$ cat config.mk
export PLATFORM = asap7
export DESIGN_NAME = demux4_register_bank
export DESIGN_NICKNAME = d
export VERILOG_FILES = /design/src/rtl/demux4_register_bank.sv
export SDC_FILE = /design/constraint.sdc
export NUM_CORES = 1
export LEC_CHECK = 0
export ABC_AREA = 0
export BUFFER_PORTS_ARGS = -buffer_cell BUFx3_ASAP7_75t_R
export CORE_AREA = 1 1 8 8.2
export CORNER = TC
export CTS_BUF_LIST = BUFx16f_ASAP7_75t_R
export CTS_CLUSTER_DIAMETER = 30
export CTS_CLUSTER_SIZE = 14
export DETAILED_ROUTE_END_ITERATION = 10
export DIE_AREA = 0 0 9 9.2
export PLACE_DENSITY = 0.83
export SLEW_MARGIN = 20
export SYNTH_ARGS = -nofsm -noshare
export SYNTH_HDL_FRONTEND = slang
export SYNTH_SLANG_ARGS = --single-unit
$ cat constraint.sdc
# times in ps, capacitances in fF
create_clock -name clk -period 479 [get_ports clk]
set_input_delay 23.95 -clock clk [delete_from_list [all_inputs] [get_ports clk]]
set_output_delay 23.95 -clock clk [all_outputs]
set_load 3 [all_outputs]
$ cat src/rtl/demux4_register_bank.sv
// -----------------------------------------------------------------------------
// demux4_register_bank
//
// Steers one producer word into one of four one-entry output buffers, chosen
// by `select`. Each buffer is an independent valid/ready channel toward its
// consumer. A write to a buffer that is full and not being drained in the same
// cycle is refused: the data is dropped, `overflow` latches, and `drop_cnt`
// counts the refusal (saturating).
//
// Ports
//   clk                 single clock, rising edge
//   rst                 synchronous reset, active-high
//   wr_en               producer offers din this cycle
//   select [SELSIZE]    target channel code (OUT1..OUT4)
//   din    [WIDTH]      write data
//   wr_ready            combinational: a write to `select` would be accepted now
//   dout_1..dout_4      channel data registers
//   valid_1..valid_4    channel holds an unconsumed word
//   ready_1..ready_4    consumer takes the word this cycle
//   overflow            sticky: at least one write was refused
//   drop_cnt [CNTW]     refused-write count, saturating at all-ones
// -----------------------------------------------------------------------------
module demux4_register_bank #(
  parameter int                 WIDTH   = 8,
  parameter int                 SELSIZE = 2,
  parameter logic [SELSIZE-1:0] OUT1    = 2'b00,
  parameter logic [SELSIZE-1:0] OUT2    = 2'b01,
  parameter logic [SELSIZE-1:0] OUT3    = 2'b10,
  parameter logic [SELSIZE-1:0] OUT4    = 2'b11,
  parameter int                 CNTW    = 8
) (
  input  logic               clk,
  input  logic               rst,
  input  logic               wr_en,
  input  logic [SELSIZE-1:0] select,
  input  logic [WIDTH-1:0]   din,
  output logic               wr_ready,
  output logic [WIDTH-1:0]   dout_1,
  output logic [WIDTH-1:0]   dout_2,
  output logic [WIDTH-1:0]   dout_3,
  output logic [WIDTH-1:0]   dout_4,
  output logic               valid_1,
  output logic               valid_2,
  output logic               valid_3,
  output logic               valid_4,
  input  logic               ready_1,
  input  logic               ready_2,
  input  logic               ready_3,
  input  logic               ready_4,
  output logic               overflow,
  output logic [CNTW-1:0]    drop_cnt
);

  logic [SELSIZE-1:0] codes [4];
  logic [3:0]         rdy;
  logic [3:0]         drain;
  logic               sel_hit;
  logic [1:0]         sel_idx;
  logic               accept;
  logic               refuse;

  logic [WIDTH-1:0]   data_p0 [4];
  logic [3:0]         vld_p0;

  assign codes[0] = OUT1;
  assign codes[1] = OUT2;
  assign codes[2] = OUT3;
  assign codes[3] = OUT4;

  assign rdy   = {ready_4, ready_3, ready_2, ready_1};
  assign drain = vld_p0 & rdy;

  // Decode select to a channel index. Scanning from the top down lets the
  // lowest-numbered channel win if two codes were ever configured equal.
  // Codes matching no channel leave sel_hit low, which forces wr_ready low.
  always_comb begin
    sel_hit = 1'b0;
    sel_idx = 2'd0;
    for (int i = 3; i >= 0; i--) begin
      if (select == codes[i]) begin
        sel_hit = 1'b1;
        sel_idx = 2'(i);
      end
    end
  end

  // A full channel still accepts when its consumer drains in the same cycle,
  // giving back-to-back throughput with no bubble.
  assign wr_ready = sel_hit && (!vld_p0[sel_idx] || rdy[sel_idx]);
  assign accept   = wr_en && wr_ready;
  assign refuse   = wr_en && !wr_ready;

  // ---- stage p0: channel buffers and drop accounting ----
  always_ff @(posedge clk) begin
    if (rst) begin
      vld_p0   <= '0;
      overflow <= 1'b0;
      drop_cnt <= '0;
      for (int i = 0; i < 4; i++) begin
        data_p0[i] <= '0;
      end
    end else begin
      for (int i = 0; i < 4; i++) begin
        if (accept && (sel_idx == 2'(i))) begin
          data_p0[i] <= din;
          vld_p0[i]  <= 1'b1;
        end else if (drain[i]) begin
          vld_p0[i]  <= 1'b0;
        end
      end
      if (refuse) begin
        overflow <= 1'b1;
        if (drop_cnt != '1) begin
          drop_cnt <= drop_cnt + CNTW'(1);
        end
      end
    end
  end

  assign dout_1  = data_p0[0];
  assign dout_2  = data_p0[1];
  assign dout_3  = data_p0[2];
  assign dout_4  = data_p0[3];
  assign valid_1 = vld_p0[0];
  assign valid_2 = vld_p0[1];
  assign valid_3 = vld_p0[2];
  assign valid_4 = vld_p0[3];

endmodule
==> out/metrics.cfg, run 1 <==
[die]
num_rows = 26
core_um2 = 48.9
die_y_um = 9.20
fp.dieW_um = 9
initial_core_util = 0.532
ioPinCount = 63
die_area_um2 = 82.8

[drt]
avgRoutedWirePerCell_um = 1.64
dr_wl_m4_um = 60
drt_first_iter_violations = 54
drt_pass1_iterations = 3
num_vias = 1933
ant_nets = 0
wl_m3_um = 237
routed_wl_um = 508
routed.top_layer = M5
drc = 0
wl_m2_um = 180
vias_per_cell = 6.26

[setup_path]
endpoint = drop_cnt[6]$_SDFFE_PP0P_
crit_path_start = drop_cnt[2]$_SDFFE_PP0P_
cp.buffers_inverters = 0
cp_slowest_cell = DFFHQNx1
worstPathCellList = OR4x1 -> OR3x1 -> OR4x1 -> OR2x2 -> OA211x2
worst-path-stages = 5
reg2reg_from = drop_cnt[2]$_SDFFE_PP0P_
critical_path_class = flop to flop
crit_top_cell = OR4x1
path_max_fanout = 4
rrSetupSlack_ps = 215
cp.arrival_ps = 298
worstPathRequired_ps = 513
reg2regPathDepth = 5
cp-start-kind = flop
max_stage_delay_ps = 64
critPathCaptureType = flop
path_delay_family = simple AND/OR/NAND/NOR gates
rr_endpoint = drop_cnt[6]$_SDFFE_PP0P_

[layout]
area_growth_pct = 32.6
regArea_um2 = 13.1
final_common_cell = BUFx3
final_cell_mix = 62 x BUFx3, 50 x INVx1, 45 x DFFHQNx1
fill_cells = 238
multi_input_area_um2 = 10.4
postLayoutCellArea_um2 = 34.5
diodes = 0
final_nets = 273
drive_above_1_share = 0.331

[timing]
clock_skew_ps = 2.45
setup_viol = 0
hold_ws_ps = 6.71
finalCriticalPeriod_ps = 264
slew_viol_final = 0
hold_viol = 0
fin_crit_sh = 0.552
worst_slew_pin_slew_ps = 87.1
clock.fmax_mhz = 3780
totalNegativeSetupSlack_ps = 0
slew_headroom = 0.728
grt_setup_unrepaired = false

[placed_design]
routabilityCongestion = 0.504
place_area_um2 = 32.7
portBuffers = 62
dp_hpwl_um = 389

[power]
p_switching_uw = 59.7
power.internal_uw = 203
leakage_uw = 0.0332
power_frac_comb = 0.097
seq_power_share = 0.452
p_per_area_nw_per_um2 = 7630
p_sw_frac = 0.227
ir_drop_mv = 2.38
p_clk_frac = 0.451

[clock_tree]
cts_max_level = 2
cts_buffers = 5
cts_max_path_buffers = 2
clkSinkCount = 45
cts-root-buf = BUFx16f
cts_resized = 0
hold_buffers = 0
cts_setup_buffers = 0
path_clk_slew_ps = 12
tritoncts = done
clk_latency_ps = 41

[synth]
synthesis.nets = 207
synth_cells = 190
ys_seq_elements = 45
ys.flop_type = DFFHQNx1
syn-cell-area_um2 = 26.0
yosys_warnings = 1
synth_cell_types = 21
yosysSeqAreaShare = 0.504
async_flop_share = 0
syn_avg_cell_area_um2 = 0.137

[global_routing]
grt.total_usage = 0.0772
grt_max_degree = 15
grt_pass1_wl_um = 805
grt_overflow_total = 0
grt_pass1_vias = 1882

[flow_run]
maxCapViolations = 0

[hold_path]
hp-class = primary input to flop

[outcome]
outcome = complete, no violations

## cell usage after synthesis (all sizes together), types with 3 or more instances
master,number,share of area
BUF,3,0.011
NOR2,12,0.040
OR4,3,0.012
AND2,6,0.020
OA211,3,0.013
DFFHQN,45,0.50
INV,50,0.084
AO22,32,0.16
AO21,9,0.030
AND3,11,0.037
## stage by stage
step,std cells,setup slack (ps),power (uW),utilization
floorplan,190,227,136,-
detailed placement,301,218,147,0.668
global route,309,210,268,0.705
finish,309,215,263,0.705
CTS,309,216,264,0.705
global placement,301,222,147,0.668
## cells by family after synthesis
family / share of synthesized area
XOR/XNOR: 0.0123
flip-flops: 0.504
AND/OR/NAND/NOR: 0.143
buffers and inverters: 0.0953
AO/OA/AOI/OAI: 0.245
## layout make-up
type	instances	area share
clock buffer	5	0.0465
clock inverter	3	0.00634
inverter	50	0.0634
multi-input combinational	92	0.302
sequential	45	0.381
tap	52	0.0440
timing repair buffer	62	0.157
## how the worst min path moves through the flow
stage / start / endpoint / cells past startpoint
after floorplan: din[0] / data_p0[3][0]$_SDFFCE_PN0P_ / 1
after global placement: din[1] / data_p0[3][1]$_SDFFCE_PN0P_ / 2
after detailed placement: din[1] / data_p0[3][1]$_SDFFCE_PN0P_ / 2
after CTS: din[6] / data_p0[3][6]$_SDFFCE_PN0P_ / 2
after global routing: din[6] / data_p0[3][6]$_SDFFCE_PN0P_ / 2
final: din[6] / data_p0[3][6]$_SDFFCE_PN0P_ / 2
## layer usage
| metal | GRT usage | vias up |
|---|---|---|
| M1 | - | 761 |
| M2 | 0.161 | 989 |
| M3 | 0.146 | 143 |
| M4 | 0.0337 | 40 |
| M5 | 0.0396 | 0 |
| M6 | 0 | 0 |
| M7 | 0 | - |
## power by group through the flow
stage                     clock network [uW]  logic [uW]  registers [uW]
final                                    119        25.6             119
after global routing                     123        26.7             119
after CTS                                119        25.8             119
after detailed placement                   0        25.7             122
after global placement                     0        25.4             122
after floorplan                            0        14.7             121
## registers in the layout, summed over array words and instances (netlist names)
signal / count
drop_cnt: 8
overflow: 1
vld_p0: 4
data_p0: 32
## worst reg2reg max path, delay by kind of cell (launching register included)
kind / cells / stage delay (ps)
AND/OR/NAND/NOR: 4 / 163
flip-flops: 1 / 64
AO/OA/AOI/OAI: 1 / 30
Note: power is estimated with default switching activity, not from simulation.
==> inputs of run 2 (changes only) <==
Settings changed: CORE_AREA 1 1 8 8.2 to 1 1 8.7 8.9, DIE_AREA 0 0 9 9.2 to 0 0 9.7 9.9, PLACE_DENSITY 0.83 to 0.74.
Clock period 479 ps to 220 ps, I/O delays scaled along.
==> run 2 against run 1 <==
Effect of this change:
- critical path depth stayed put
- final cell count increased by 12%
- critical endpoint unchanged
- the run now ends with negative setup slack unresolved
- hold slack improved by 1.7 ps
- sequential cell count is the same
- core utilization shrank 3.6 points
- non-clock buffer count rose by 34
- critical path type unchanged
==> out/metrics.cfg, run 2 (synthesized netlist as in run 1, its figures left out) <==
[drt]
drt_pass1_iterations = 3
dr_wl_m4_um = 44
num_vias = 2020
drt_first_iter_violations = 11
wl_m3_um = 265
ant_nets = 0
avgRoutedWirePerCell_um = 1.65
drc = 0
wl_m2_um = 236
routed_wl_um = 571
vias_per_cell = 5.82

[clock_tree]
path_clk_slew_ps = 11
cts-root-buf = BUFx16f
tritoncts = done
cts_max_level = 2
clkSinkCount = 45
cts_buffers = 5
clk_latency_ps = 40
cts_max_path_buffers = 2

[setup_path]
rr_endpoint = drop_cnt[6]$_SDFFE_PP0P_
cp-start-kind = flop
worstPathRequired_ps = 255
max_stage_delay_ps = 53
critPathCaptureType = flop
reg2reg_from = drop_cnt[4]$_SDFFE_PP0P_
critical_path_class = flop to flop
cp.buffers_inverters = 0
path_delay_family = simple AND/OR/NAND/NOR gates
path_max_fanout = 3
cp_slowest_cell = DFFHQNx1
worstPathCellList = OR4x1 -> OR3x1 -> OR4x1 -> OR2x2 -> OA211x2
rrSetupSlack_ps = -21
crit_top_cell = OR4x1
reg2regPathDepth = 5
cp.arrival_ps = 276

[hold_path]
holdPathEnd = drop_cnt[4]$_SDFFE_PP0P_
worstHoldPathCells = 3
hold_path_startpoint = rst
hp-class = primary input to flop

[layout]
diodes = 0
final_nets = 307
final_common_cell = BUFx3
drive_above_1_share = 0.495
area_growth_pct = 49.0
regMostFlops = data_p0
top_regs = data_p0: 32 flops, drop_cnt: 8 flops, vld_p0: 4 flops
final_cell_mix = 84 x BUFx3, 50 x INVx1, 45 x DFFHQNx1
largest_reg_flops = 32

[timing]
clock.fmax_mhz = 4150
fin_crit_sh = 1.10
setup_viol = 30
finalCriticalPeriod_ps = 241
hold_viol = 0
hold_ws_ps = 8.44
grt_setup_unrepaired = true
setup_ws_ps = -21.1
slew_viol_final = 0
clock_skew_ps = 1.92
slew_headroom = 0.804
worst_slew_pin_slew_ps = 62.7

[global_routing]
grt_pass1_wl_um = 897
grt_max_degree = 15
grt_overflow_total = 0
grt.total_usage = 0.0739
grt_pass1_vias = 1939

[placed_design]
routabilityCongestion = 0.534
portBuffers = 62
dp_hpwl_um = 413

[die]
fp.dieW_um = 9.70
die_area_um2 = 96.0
initial_core_util = 0.449
die_y_um = 9.90
num_rows = 28
core_um2 = 58.0
ioPinCount = 63

[flow_run]
maxCapViolations = 0

[outcome]
outcome = finished, violations left
violations = negative setup slack

[power]
p_per_area_nw_per_um2 = 15200
ir_drop_mv = 4.72
finalPower_uw = 588
leakage_uw = 0.0406

[run 2: changes by cell type in the layout (fill, tap and decap cells not counted), moves of 2 or more]
cell / delta
AO22x1: -13
BUFx3: +22
BUFx6f: +2
AND3x4: +5
BUFx2: +10
NOR2x1: -5
INVx2: -2
AND3x1: -6
NOR2x2: +5
INVx3: +2
AO22x2: +13
[run 2: through the flow]
stage                     cell area [um2]   util  setup slack, ps  setup TNS, ps  instances
after detailed placement             34.2  0.590            -18.3           -128        319
after CTS                            37.4  0.645            -19.4          -53.8        342
after floorplan                      26.2      -            -24.1          -86.0        190
after global placement               34.2  0.590            -15.9          -91.4        319
final                                38.8  0.669            -21.1           -216        347
after global routing                 38.8  0.669            -27.8           -470        347
[run 2: tightest hold or removal path, cell delays in order]
cell     delay (ps)
BUFx3            22
AO21x1           19
AOI21x1           8
[run 2: final cells by class]
cell class	count	area, um2
Fill cell	304	19.2
Sequential cell	45	13.1
Multi-Input combinational cell	92	11.6
Timing Repair Buffer	96	8.37
Inverter	50	2.22
Tap cell	56	1.63
Clock buffer	5	1.60
Clock inverter	3	0.219
[run 2: how the worst max path moves through the flow]
stage | cells after the start | from | to
CTS | 5 | drop_cnt[4]$_SDFFE_PP0P_ | drop_cnt[6]$_SDFFE_PP0P_
detailed placement | 5 | drop_cnt[3]$_SDFFE_PP0P_ | drop_cnt[6]$_SDFFE_PP0P_
floorplan | 5 | drop_cnt[2]$_SDFFE_PP0P_ | drop_cnt[6]$_SDFFE_PP0P_
global placement | 5 | drop_cnt[4]$_SDFFE_PP0P_ | drop_cnt[6]$_SDFFE_PP0P_
finish | 5 | drop_cnt[4]$_SDFFE_PP0P_ | drop_cnt[6]$_SDFFE_PP0P_
global route | 5 | drop_cnt[4]$_SDFFE_PP0P_ | drop_cnt[6]$_SDFFE_PP0P_
[run 2: power breakdown]
group	switching [uW]	internal [uW]
Combinational	36.3	34.4
Clock	96.3	162
Sequential	2.61	256
Total	135	452
[run 2: metal layers]
layer	share of wire	track usage	vias to the layer above
M3	0.46	0.139	104
M4	0.077	0.0310	39
M7	0	0	-
M1	-	-	829
M2	0.41	0.164	1048
M6	0	0	0
M5	0.042	0.0277	0
[run 2: what timing repair did]
| action | CTS | global route |
|---|---|---|
| setup buffers | 5 | 5 |
| setup endpoints to repair | 14 | 41 |
| hold buffers | 10 | 0 |
| endpoints found under the hold margin | 34 | 0 |
| pin swaps | 9 | 13 |
| resized for setup | 7 | 24 |
